File: src/rtl/spi_txn_scheduler.sv
// spi_txn_scheduler: round-robin sharing of one SPI transmitter among NUM_REQ
// requesters. Each grant loads the winner's CKP/CPH, raises Transaccion, follows
// the transfer via CS, then holds the grant through an inter-transaction gap.
// Optional feature: define SPI_TXN_SCHED_COUNT_EN to add TX_COUNT[7:0], a
// saturating count of successful transactions.
module spi_txn_scheduler #(
  parameter int NUM_REQ    = 3,
  parameter int GAP_CYCLES = 4,
  parameter int START_TO   = 64
) (
  input  logic               CLK,
  input  logic               RESET,
  input  logic [NUM_REQ-1:0] REQ,
  input  logic [NUM_REQ-1:0] REQ_CKP,
  input  logic [NUM_REQ-1:0] REQ_CPH,
  output logic [NUM_REQ-1:0] GNT,
  output logic               DONE,
  output logic               ERR,
  output logic               BUSY,
  output logic               Transaccion,
  output logic               CKP,
  output logic               CPH,
  input  logic               CS
`ifdef SPI_TXN_SCHED_COUNT_EN
  ,
  output logic [7:0]         TX_COUNT
`endif
);

  localparam int CMAX = (START_TO > GAP_CYCLES) ? START_TO : GAP_CYCLES;
  localparam int CW   = $clog2(CMAX + 1);
  localparam int PW   = $clog2(NUM_REQ);

  typedef logic [CW-1:0] cnt_t;
  localparam cnt_t TO_LAST  = cnt_t'(START_TO - 1);
  localparam cnt_t GAP_LAST = cnt_t'(GAP_CYCLES - 1);

  typedef enum logic [2:0] {S_IDLE, S_CONFIG, S_START, S_ACTIVE, S_GAP} state_t;

  state_t             state, state_n;
  cnt_t               cnt, cnt_n;
  logic [PW-1:0]      ptr, ptr_n;
  logic [PW-1:0]      win;
  logic               any_req;
  logic [NUM_REQ-1:0] gnt_n;
  logic               done_n, err_n, txn_n, ckp_n, cph_n;

  assign BUSY = (state != S_IDLE);

  // Round-robin pick: scan from ptr upward with wrap, first asserted REQ wins.
  always_comb begin
    int j;
    j       = 0;
    any_req = 1'b0;
    win     = '0;
    for (int i = 0; i < NUM_REQ; i++) begin
      j = int'(ptr) + i;
      if (j >= NUM_REQ) j = j - NUM_REQ;
      if (!any_req && REQ[j]) begin
        any_req = 1'b1;
        win     = PW'(j);
      end
    end
  end

  // Next state and next registered outputs; a single counter serves both
  // the start timeout and the gap, since they never overlap.
  always_comb begin
    state_n = state;
    cnt_n   = cnt;
    ptr_n   = ptr;
    gnt_n   = GNT;
    done_n  = 1'b0;
    err_n   = 1'b0;
    txn_n   = Transaccion;
    ckp_n   = CKP;
    cph_n   = CPH;
    case (state)
      S_IDLE: begin
        if (any_req) begin
          state_n    = S_CONFIG;
          gnt_n      = '0;
          gnt_n[win] = 1'b1;
          ckp_n      = REQ_CKP[win];
          cph_n      = REQ_CPH[win];
          ptr_n      = (win == PW'(NUM_REQ - 1)) ? '0 : win + 1'b1;
          cnt_n      = '0;
        end
      end
      // Mode is already on CKP/CPH here; Transaccion follows one cycle later.
      S_CONFIG: begin
        state_n = S_START;
        txn_n   = 1'b1;
        cnt_n   = '0;
      end
      S_START: begin
        if (!CS) begin
          state_n = S_ACTIVE;
        end else if (cnt == TO_LAST) begin
          state_n = S_GAP;
          err_n   = 1'b1;
          txn_n   = 1'b0;
          cnt_n   = '0;
        end else begin
          cnt_n = cnt + 1'b1;
        end
      end
      S_ACTIVE: begin
        if (CS) begin
          state_n = S_GAP;
          done_n  = 1'b1;
          txn_n   = 1'b0;
          cnt_n   = '0;
        end
      end
      S_GAP: begin
        if (cnt == GAP_LAST) begin
          state_n = S_IDLE;
          gnt_n   = '0;
          cnt_n   = '0;
        end else begin
          cnt_n = cnt + 1'b1;
        end
      end
      default: state_n = S_IDLE;
    endcase
  end

  // State and output registers; async reset aborts any transaction at once.
  always_ff @(posedge CLK or negedge RESET) begin
    if (!RESET) begin
      state       <= S_IDLE;
      cnt         <= '0;
      ptr         <= '0;
      GNT         <= '0;
      DONE        <= 1'b0;
      ERR         <= 1'b0;
      Transaccion <= 1'b0;
      CKP         <= 1'b0;
      CPH         <= 1'b0;
    end else begin
      state       <= state_n;
      cnt         <= cnt_n;
      ptr         <= ptr_n;
      GNT         <= gnt_n;
      DONE        <= done_n;
      ERR         <= err_n;
      Transaccion <= txn_n;
      CKP         <= ckp_n;
      CPH         <= cph_n;
    end
  end

`ifdef SPI_TXN_SCHED_COUNT_EN
  // Successful-transaction counter, updated in step with DONE, sticks at 255.
  always_ff @(posedge CLK or negedge RESET) begin
    if (!RESET)                         TX_COUNT <= 8'd0;
    else if (done_n && TX_COUNT != 8'hFF) TX_COUNT <= TX_COUNT + 8'd1;
  end
`endif

endmodule

File: config.mk
export PLATFORM = ihp-sg13g2
export DESIGN_NAME = spi_txn_scheduler
export DESIGN_NICKNAME = d
export VERILOG_FILES = /design/src/rtl/spi_txn_scheduler.sv
export SDC_FILE = /design/constraint.sdc
export NUM_CORES = 1
export LEC_CHECK = 0
export BUFFER_PORTS_ARGS = -buffer_cell sg13g2_buf_2
export CORE_AREA = 20 20 83 86
export DETAILED_ROUTE_END_ITERATION = 10
export DIE_AREA = 0 0 103 106
export PLACE_DENSITY = 0.79
export SKIP_LAST_GASP = 1
export SYNTH_ARGS = -nofsm -noshare
export SYNTH_HDL_FRONTEND = slang
export SYNTH_SLANG_ARGS = --single-unit
export TNS_END_PERCENT = 10
File: constraint.sdc
create_clock -name CLK -period 2.6 [get_ports CLK]
set_input_delay 0.52 -clock CLK [delete_from_list [all_inputs] [get_ports CLK]]
set_output_delay 0.52 -clock CLK [all_outputs]
set_load 0.02 [all_outputs]
==> results.yml, run 1 <==
run_status:
  status: "finished clean"
placed_design:
  dpl.hpwl_um: 2940
  place.gp.congestion: 0.465
  numPortBuffers: 20
  placed_area_um2: 2300
timing:
  timing.hold.ws_ns: 0.293
  drv_slew: 0
  max_freq_ghz: 0.743
  finClkSkew_ns: 0.00593
  finalSetupViolCount: 0
  tightest_slew_ns: 0.258
  hold_viol: 0
  post-route-min-period_ns: 1.35
  rsz0062_at_grt: "false"
  slew_headroom: 0.897
  period_share: 0.518
  tns_ns: 0
  drv_fanout: 0
yosys:
  syn_inst: 131
  synth_area_um2: 2160
  synthFlopType: "dfrbpq_1"
  ys_ff_latch: 20
  yosysMostFrequentCell: "dfrbpq_1"
  synth_nets: 143
  ys_seq_area_frac: 0.454
  synth.avg_cell_area_um2: 16.5
  ys_types: 30
  yosysWarningCount: 1
  ys_top_cells_by_count: "dfrbpq_1, a21o_1"
  synth.area.top_cells: "dfrbpq_1, a21o_1, a21oi_1, o21ai_1, and3_1"
  synth_top_area_frac: 0.454
  yosysTopAreaCell: "dfrbpq_1"
worst_hold_path:
  min_path_cells: 2
  hp-class: "reg2reg"
worst_setup_path:
  reg2reg_depth: 5
  path_max_fanout: 7
  max_stage_delay_ns: 0.24
  worstSetupStartpointType: "flip-flop"
  path_cells: "nor3_2, inv_1, buf_2"
  cp_data_required_time_ns: 2.08
  cpLargestDelayFamily: "flip-flops"
  endpoint_kind: "primary output"
  cp.depth: 3
  slowest_stage: "dfrbpq_1"
  cp_num_buf_inv: 2
  cp.arrival_ns: 0.83
  crit_type: "reg2out"
clock_network:
  hold_buffers: 0
  cts_max_path_buffers: 2
  clkSinkCount: 20
  cts_tree: "done"
  ctsResizeCount: 0
  clk_pin_slew_ns: 0.05
  insertion_delay_ns: 0.19
  cts.repair_timing.setup_buffer_count: 0
  htree_levels: 2
  clockRootBuffer: "buf_2"
  cts_buffers: 5
floorplanning:
  core_um2: 3770
  initial_core_util: 0.572
  nWellTaps: 0
  die_area_um2: 10900
  die_h_um: 106
  die_x_um: 103
  rows: 16
  ios: 21
layout:
  final_util: 0.621
  synthToLayoutAreaGrowth_pct: 8.66
  fin_area_um2: 2340
  num_antenna_cells: 0
  drive_gt1_frac: 0.177
  fin_nets: 172
grt:
  antenna_found_initial: 0
  gr-total-overflow: 0
  grt_pass1_vias: 1029
  globalRouteTotalUtil: 0.0507
  grt_pass1_wl_um: 5970
  grt_max_degree: 9
drt:
  post-route-drc-count: 0
  dr.pass1.iters: 4
  vias_per_cell: 6.32
  num_vias: 999
  wirelength_um: 3670
  antenna_left: 0
  drt_iter0_drc: 83
  wl_per_cell_um: 23.2
power_and_ir_drop:
  vdd_ir_drop_max_mv: 4.33
  power.density_nw_per_um2: 457
  power.leakage_nw: 97.9
  power.total_mw: 1.07
run:
  max-cap-violations: 0
==> registers in the layout, summed over array words and instances, names as in the netlist <==
signal,flops
state,3
CPH,1
Transaccion,1
ptr,2
GNT,3
cnt,7
DONE,1
CKP,1
ERR,1
==> metal layers <==
layer | up-vias | wire (um) | track usage
Metal1 | 537 | - | -
Metal2 | 435 | 1950 | 0.127
Metal3 | 27 | 1620 | 0.0820
Metal4 | 0 | 105 | 0
Metal5 | - | 0 | 0
==> cells by family (layout without fill, tap and decap cells) <==
logic type	Yosys count	after routing	share of synthesized area
AO/OA/AOI/OAI	34	34	0.168
XOR/XNOR	1	1	0.00673
multiplexers	4	4	0.0336
buffers and inverters	13	40	0.0614
AND/OR/NAND/NOR	59	59	0.276
flip-flops	20	20	0.454
==> metrics by stage <==
| step | std cells | setup slack, ns |
|---|---|---|
| detailed placement | 153 | 1.13 |
| CTS | 158 | 1.23 |
| global route | 158 | 1.15 |
| global placement | 153 | 1.19 |
| floorplan | 131 | 1.34 |
| finish | 158 | 1.25 |
==> cells in the final DEF (no fill, tap or decap) <==
| master | count |
|---|---|
| and4_2 | 1 |
| nor3_2 | 1 |
| nor4_1 | 1 |
| nor3_1 | 5 |
| nand2_1 | 9 |
| mux2_1 | 4 |
| nor2b_1 | 2 |
| a221oi_1 | 2 |
| buf_1 | 6 |
| nand3_1 | 2 |
| and4_1 | 4 |
| a21oi_1 | 9 |
| nand2_2 | 1 |
| or2_1 | 1 |
| a21o_1 | 10 |
| and2_1 | 3 |
| xor2_1 | 1 |
| nand3b_1 | 2 |
| nor2_1 | 8 |
| o21ai_1 | 9 |
| or4_1 | 3 |
| or3_1 | 1 |
| nand2b_1 | 8 |
| a22oi_1 | 4 |
| nand4_1 | 1 |
| inv_1 | 9 |
| buf_2 | 25 |
| dfrbpq_1 | 20 |
| and3_1 | 6 |
==> worst min-delay path: stages, from the launching register on <==
cell and delay (ns):
dfrbpq_1 0.19, a21oi_1 0.05, nor2_1 0.03
==> where the power goes <==
part | internal, mW | switching, mW | total, mW
Sequential | 0.547 | 0.0495 | 0.596
Clock | 0.0382 | 0.0606 | 0.0989
Combinational | 0.152 | 0.225 | 0.377
==> cell type report <==
type	instances	area (um^2)
fill	206	1430
timing repair buffer	26	225
multi-input combinational	98	1050
sequential	20	980
inverter	9	49.0
clock buffer	5	45.4
==> final timing paths <==
kind	endpoint	slack, ns	startpoint
max	BUSY	1.25	state[0]$_DFFE_PN0P_
min	Transaccion$_DFFE_PN0P_	0.29	Transaccion$_DFFE_PN0P_
max reg2reg	cnt[1]$_DFFE_PN0P_	1.42	state[0]$_DFFE_PN0P_
min reg2reg	Transaccion$_DFFE_PN0P_	0.29	Transaccion$_DFFE_PN0P_
max in group asynchronous	cnt[6]$_DFFE_PN0P_	1.77	RESET
min in group asynchronous	cnt[2]$_DFFE_PN0P_	0.55	RESET
Power figures use the tool's default switching activity.
==> run 2, diff against run 1 <==
Settings changed: ABC_AREA set to 1, CORE_AREA 20 20 83 86 to unset, CORE_MARGIN set to 20, CORE_UTILIZATION set to 51, DIE_AREA 0 0 103 106 to unset, PLACE_DENSITY 0.79 to 0.77.
Clock period 2.6 ns to 1.16 ns, I/O delays scaled along.
==> run 2 against run 1 <==
  * Total power rose to 2.5 times the previous value
  * Via count grew 15%
  * Cell area rose by 8.0%
  * Critical path depth is 6 higher
  * Clock-buffer cell count stayed put
  * Wire length grew 7.8%
  * Global-route usage grew 0.26 points
  * Core utilization increased by 2.0 points
  * Sequential power grew 120%
  * Worst hold slack lost 0.035 ns
  * Critical endpoint is now CPH$_DFFE_PN0P_
  * Largest power group unchanged
==> results.yml, run 2 <==
timing:
  drv_slew: 0
  tns_ns: 0
  finClkSkew_ns: 0.00331
  tightest_slew_ns: 0.277
  drv_fanout: 0
  hold_viol: 0
  timing.hold.ws_ns: 0.258
  slew_headroom: 0.890
  finalSetupViolCount: 0
  period_share: 0.953
  max_freq_ghz: 0.905
  rsz0062_at_grt: "true"
  post-route-min-period_ns: 1.11
clock_network:
  cts_tree: "done"
  cts_max_path_buffers: 2
  clkSinkCount: 20
  htree_levels: 2
  clk_pin_slew_ns: 0.06
  insertion_delay_ns: 0.19
  hold_buffers: 0
  cts_buffers: 5
  clockRootBuffer: "buf_2"
drt:
  dr.pass1.iters: 4
  wl_per_cell_um: 20.2
  drt_iter0_drc: 80
  num_vias: 1151
  vias_per_cell: 5.87
  antenna_left: 0
  wirelength_um: 3960
  post-route-drc-count: 0
yosys:
  synth.area.mux_share: 0
  yosysWarningCount: 1
  synth_nets: 174
  synth.avg_cell_area_um2: 13.6
  ys_seq_area_frac: 0.446
  synth-simple-area-share: 0.323
  synthFlopType: "dfrbpq_1"
  synth.area.top_cells: "dfrbpq_1, nand2_1, nand3_1, inv_1, o21ai_1"
  synth_top_area_frac: 0.446
  synth_xor_xnor_area_share: 0.00660
  ys_types: 23
  ys_ff_latch: 20
  yosysMostFrequentCell: "nand2_1"
  ys_top_cells_by_count: "nand2_1, inv_1, dfrbpq_1"
  yosysTopAreaCell: "dfrbpq_1"
  synth_compound_area_frac: 0.121
  synth_area_um2: 2200
  synth_comb_area_leader: "simple AND/OR/NAND/NOR gates"
  syn_inst: 162
floorplanning:
  die_x_um: 106
  die_area_um2: 11200
  nWellTaps: 0
  die_h_um: 106
  ios: 21
  core_um2: 3950
  rows: 16
  initial_core_util: 0.557
worst_setup_path:
  cp_data_required_time_ns: 1.24
  crit_type: "reg2reg"
  path_common_cell: "nand2_1"
  path_cells: "xnor2_1, nand2_1, nand3_1, nand2_1, nor2_2, inv_1, nand2_1, nand3_1, nand2_1"
  endpoint_kind: "flip-flop"
  slowest_stage: "dfrbpq_2"
  max_stage_delay_ns: 0.21
  cp.arrival_ns: 1.18
  worstSetupStartpointType: "flip-flop"
  path_max_fanout: 5
run:
  max-cap-violations: 0
grt:
  antenna_found_initial: 0
  globalRouteTotalUtil: 0.0533
  gr-total-overflow: 0
  grt_pass1_vias: 1130
  grt_max_degree: 9
  grt_pass1_wl_um: 6500
layout:
  largest_register: "cnt"
  multi_input_area_um2: 1020
  largest_reg_flops: 7
  synthToLayoutAreaGrowth_pct: 15.1
  fin_nets: 210
  drive_gt1_frac: 0.327
  nFillCells: 225
  final_common_cell: "buf_2"
  largest_registers: "cnt: 7 flops, GNT: 3 flops, state: 3 flops"
  final_cell_mix: "buf_2, inv_1, nand2_1, nand3_1, dfrbpq_1"
  num_antenna_cells: 0
  seq_area_um2: 989
run_status:
  status: "finished clean"
power_and_ir_drop:
  power.leakage_nw: 98.6
  vdd_ir_drop_max_mv: 13.8
  power.density_nw_per_um2: 1060
placed_design:
  dpl.hpwl_um: 3160
  place.gp.congestion: 0.540
  numPortBuffers: 20
worst_hold_path:
  hp-class: "in2reg"
[run 2: per-stage QoR]
step	setup slack [ns]	total power [mW]	utilization	instances	instance area (um^2)
after global routing	-0.0367	2.87	0.641	196	2530
after detailed placement	0.00542	2.40	0.614	188	2430
after CTS	0.0336	2.62	0.626	193	2470
final	0.0548	2.68	0.641	196	2530
after global placement	0.0483	2.35	0.614	188	2430
after floorplan	0.193	2.09	-	162	2200
[run 2: kinds of logic after synthesis]
family          Yosys count
flops                    20
compound gates           28
simple gates             80
buf+inv                  33
xor+xnor                  1
[run 2: worst paths after layout]
kind	start	end	slack (ns)	cells after the start
setup / recovery	ptr[0]$_DFFE_PN0P_	CPH$_DFFE_PN0P_	0.05	9
hold / removal	CS	DONE$_DFF_PN0_	0.26	3
setup reg to reg	ptr[0]$_DFFE_PN0P_	CPH$_DFFE_PN0P_	0.05	9
hold reg to reg	CPH$_DFFE_PN0P_	CPH$_DFFE_PN0P_	0.30	2
max in group asynchronous	RESET	cnt[0]$_DFFE_PN0P_	0.64	2
min in group asynchronous	RESET	cnt[3]$_DFFE_PN0P_	0.28	1
[run 2: routing by layer]
metal,global-route usage,vias up,wire (um),share of wire
Metal5,0,-,0,0
Metal1,-,602,-,-
Metal4,0,0,192,0.048
Metal3,0.0790,35,1600,0.40
Metal2,0.143,514,2170,0.55
[run 2: what timing repair did]
| item | in CTS | in global routing |
|---|---|---|
| endpoints found under the hold margin | 0 | 0 |
| setup buffers | 0 | 3 |
| resized for setup | 0 | 12 |
| endpoints found under the setup margin | 0 | 14 |
[run 2: layout make-up]
cell class	instances	share of cell area
Multi-Input combinational cell	109	0.403
Sequential cell	20	0.391
Timing Repair Buffer	29	0.0982
Inverter	33	0.0903
Clock buffer	5	0.0179
[run 2: worst max-delay path: cells and delay by family (launching register included)]
kind                      cells  cell delay (ns)
xor gates and xnor gates      1             0.15
buffers and inverters         1             0.07
DFF                           1             0.21
and+or+nand+nor               7             0.56
[run 2: power breakdown]
| group | internal (mW) | total [mW] | switching, mW |
|---|---|---|---|
| registers | 1.24 | 1.34 | 0.0985 |
| logic | 0.401 | 1.12 | 0.715 |
| clock network | 0.0857 | 0.226 | 0.140 |
==> run 3, diff against run 2 <==
Settings changed: CAP_MARGIN set to 40, MAX_ROUTING_LAYER set to Metal4.
==> run 3 against run 2 <==
  * Combinational power barely moved
  * Sequential share of layout area unchanged
  * Sequential power hardly changed
  * Global-route usage rose by 2.2 points
  * Worst hold slack better by 0.0017 ns
  * Total power is essentially flat
  * Critical endpoint unchanged
  * Largest power group unchanged
==> results.yml, run 3 (same netlist as run 2, synthesis figures left out) <==
worst_setup_path:
  crit_path_start: "ptr[0]$_DFFE_PN0P_"
  reg2reg_depth: 9
  r2r-start: "ptr[0]$_DFFE_PN0P_"
  endpoint_kind: "flip-flop"
  path_max_fanout: 5
  crit_type: "reg2reg"
  cp.arrival_ns: 1.18
  worstSetupStartpointType: "flip-flop"
  rr_endpoint: "CPH$_DFFE_PN0P_"
  reg2reg_slack_ns: 0.06
  cp_data_required_time_ns: 1.24
placed_design:
  place.gp.congestion: 0.677
  dpl.hpwl_um: 3160
  numPortBuffers: 20
  dp_worst_setup_slack_ns: 0.00542
timing:
  drv_slew: 0
  post-route-min-period_ns: 1.10
  tns_ns: 0
  tightest_slew_ns: 0.278
  max_freq_ghz: 0.908
  timing.hold.ws_ns: 0.260
  finClkSkew_ns: 0.00341
  hold_viol: 0
  period_share: 0.950
  drv_fanout: 0
  finalSetupViolCount: 0
  rsz0062_at_grt: "true"
  slew_headroom: 0.889
  setup_ws_ns: 0.0583
floorplanning:
  rows: 16
  initial_core_util: 0.557
  die_x_um: 106
  nWellTaps: 0
  die_h_um: 106
  die_area_um2: 11200
  ios: 21
  core_um2: 3950
power_and_ir_drop:
  combPwrFrac: 0.417
  vdd_ir_drop_max_mv: 13.8
  power.leakage_nw: 98.6
  sw_frac_of_total: 0.356
  p_int_mw: 1.73
  p_switching_mw: 0.956
  power.density_nw_per_um2: 1060
  clkPwrFrac: 0.084
  power_frac_seq: 0.499
clock_network:
  clockRootBuffer: "buf_2"
  insertion_delay_ns: 0.19
  htree_levels: 2
  clkSinkCount: 20
  cts_buffers: 5
  cts_max_path_buffers: 2
  cts_tree: "done"
  clk_pin_slew_ns: 0.06
layout:
  largest_reg_flops: 7
  largest_registers: "cnt: 7 flops, GNT: 3 flops, state: 3 flops"
  synthToLayoutAreaGrowth_pct: 15.1
  nFillCells: 225
  fin_nets: 210
  final_common_cell: "buf_2"
  final_cell_mix: "buf_2, inv_1, nand2_1, nand3_1, dfrbpq_1"
  num_antenna_cells: 0
  largest_register: "cnt"
  drive_gt1_frac: 0.327
drt:
  num_vias: 1152
  wirelength_um: 3970
  dr_wl_metal3_um: 1620
  wl_metal2_um: 2140
  antenna_left: 0
  post-route-drc-count: 0
  highest_layer: "Metal4"
  wl_per_cell_um: 20.3
  routed-wl-metal4_um: 205
  vias_per_cell: 5.88
  drt_iter0_drc: 84
  dr.pass1.iters: 4
grt:
  gr-total-overflow: 0
  grt_pass1_vias: 1139
  globalRouteTotalUtil: 0.0750
  grt_max_degree: 9
  grt_pass1_wl_um: 6540
  antenna_found_initial: 0
worst_hold_path:
  hp-class: "in2reg"
  hold_start: "CS"
  min_to: "DONE$_DFF_PN0_"
  min_path_cells: 3
run:
  max-cap-violations: 0
run_status:
  status: "finished clean"
## run 3: cell counts in the layout (fill, tap and decap cells not counted)
No cell type changed its count.
## run 3: per-layer routing
| metal | track usage | vias to the layer above |
|---|---|---|
| Metal4 | 0 | 0 |
| Metal1 | - | 603 |
| Metal3 | 0.0787 | 34 |
| Metal2 | 0.145 | 515 |
| Metal5 | - | - |
## run 3: repair_timing
| item | 4_1_cts | 5_1_grt |
|---|---|---|
| hold buffers | 0 | 0 |
| hold endpoints to repair | 0 | 0 |
| setup buffers | 0 | 3 |
| endpoints found under the setup margin | 0 | 14 |
| gates resized for setup | 0 | 12 |
## run 3: worst max-delay path, cell delays in order, from the launching register on
cell and delay, ns:
dfrbpq_2 0.21, xnor2_1 0.15, nand2_1 0.14, nand3_1 0.06
nand2_1 0.07, nor2_2 0.13, inv_1 0.07, nand2_1 0.05
nand3_1 0.08, nand2_1 0.04
## run 3: final cells by class
type                            instances  area [um^2]  share of cell area
Clock buffer                            5         45.4              0.0179
Multi-Input combinational cell        109         1020               0.403
Timing Repair Buffer                   29          249              0.0982
Inverter                               33          229              0.0903
Sequential cell                        20          989               0.391
## run 3: worst max path at each step
stage | to | slack, ns | depth (start not counted)
3_5_place_dp | cnt[2]$_DFFE_PN0P_ | 0.005 | 8
3_3_place_gp | cnt[2]$_DFFE_PN0P_ | 0.05 | 8
2_1_floorplan | cnt[6]$_DFFE_PN0P_ | 0.19 | 10
4_1_cts | CKP$_DFFE_PN0P_ | 0.03 | 9
5_1_grt | CKP$_DFFE_PN0P_ | -0.04 | 11
6_report | CPH$_DFFE_PN0P_ | 0.06 | 9
## run 3: metrics by stage
stage,util,std cells,cell area [um^2],power [mW]
after floorplan,-,162,2200,2.09
after global placement,0.614,188,2430,2.35
after detailed placement,0.614,188,2430,2.40
after CTS,0.626,193,2470,2.62
after global routing,0.641,196,2530,2.87
final,0.641,196,2530,2.68
## run 3: power by group through the flow
stage,Clock (mW),Combinational (mW),Sequential [mW]
CTS,0.236,1.06,1.33
floorplan,0,0.720,1.37
detailed placement,0,1.06,1.34
finish,0.225,1.12,1.34
global placement,0,1.01,1.34
global route,0.267,1.25,1.35
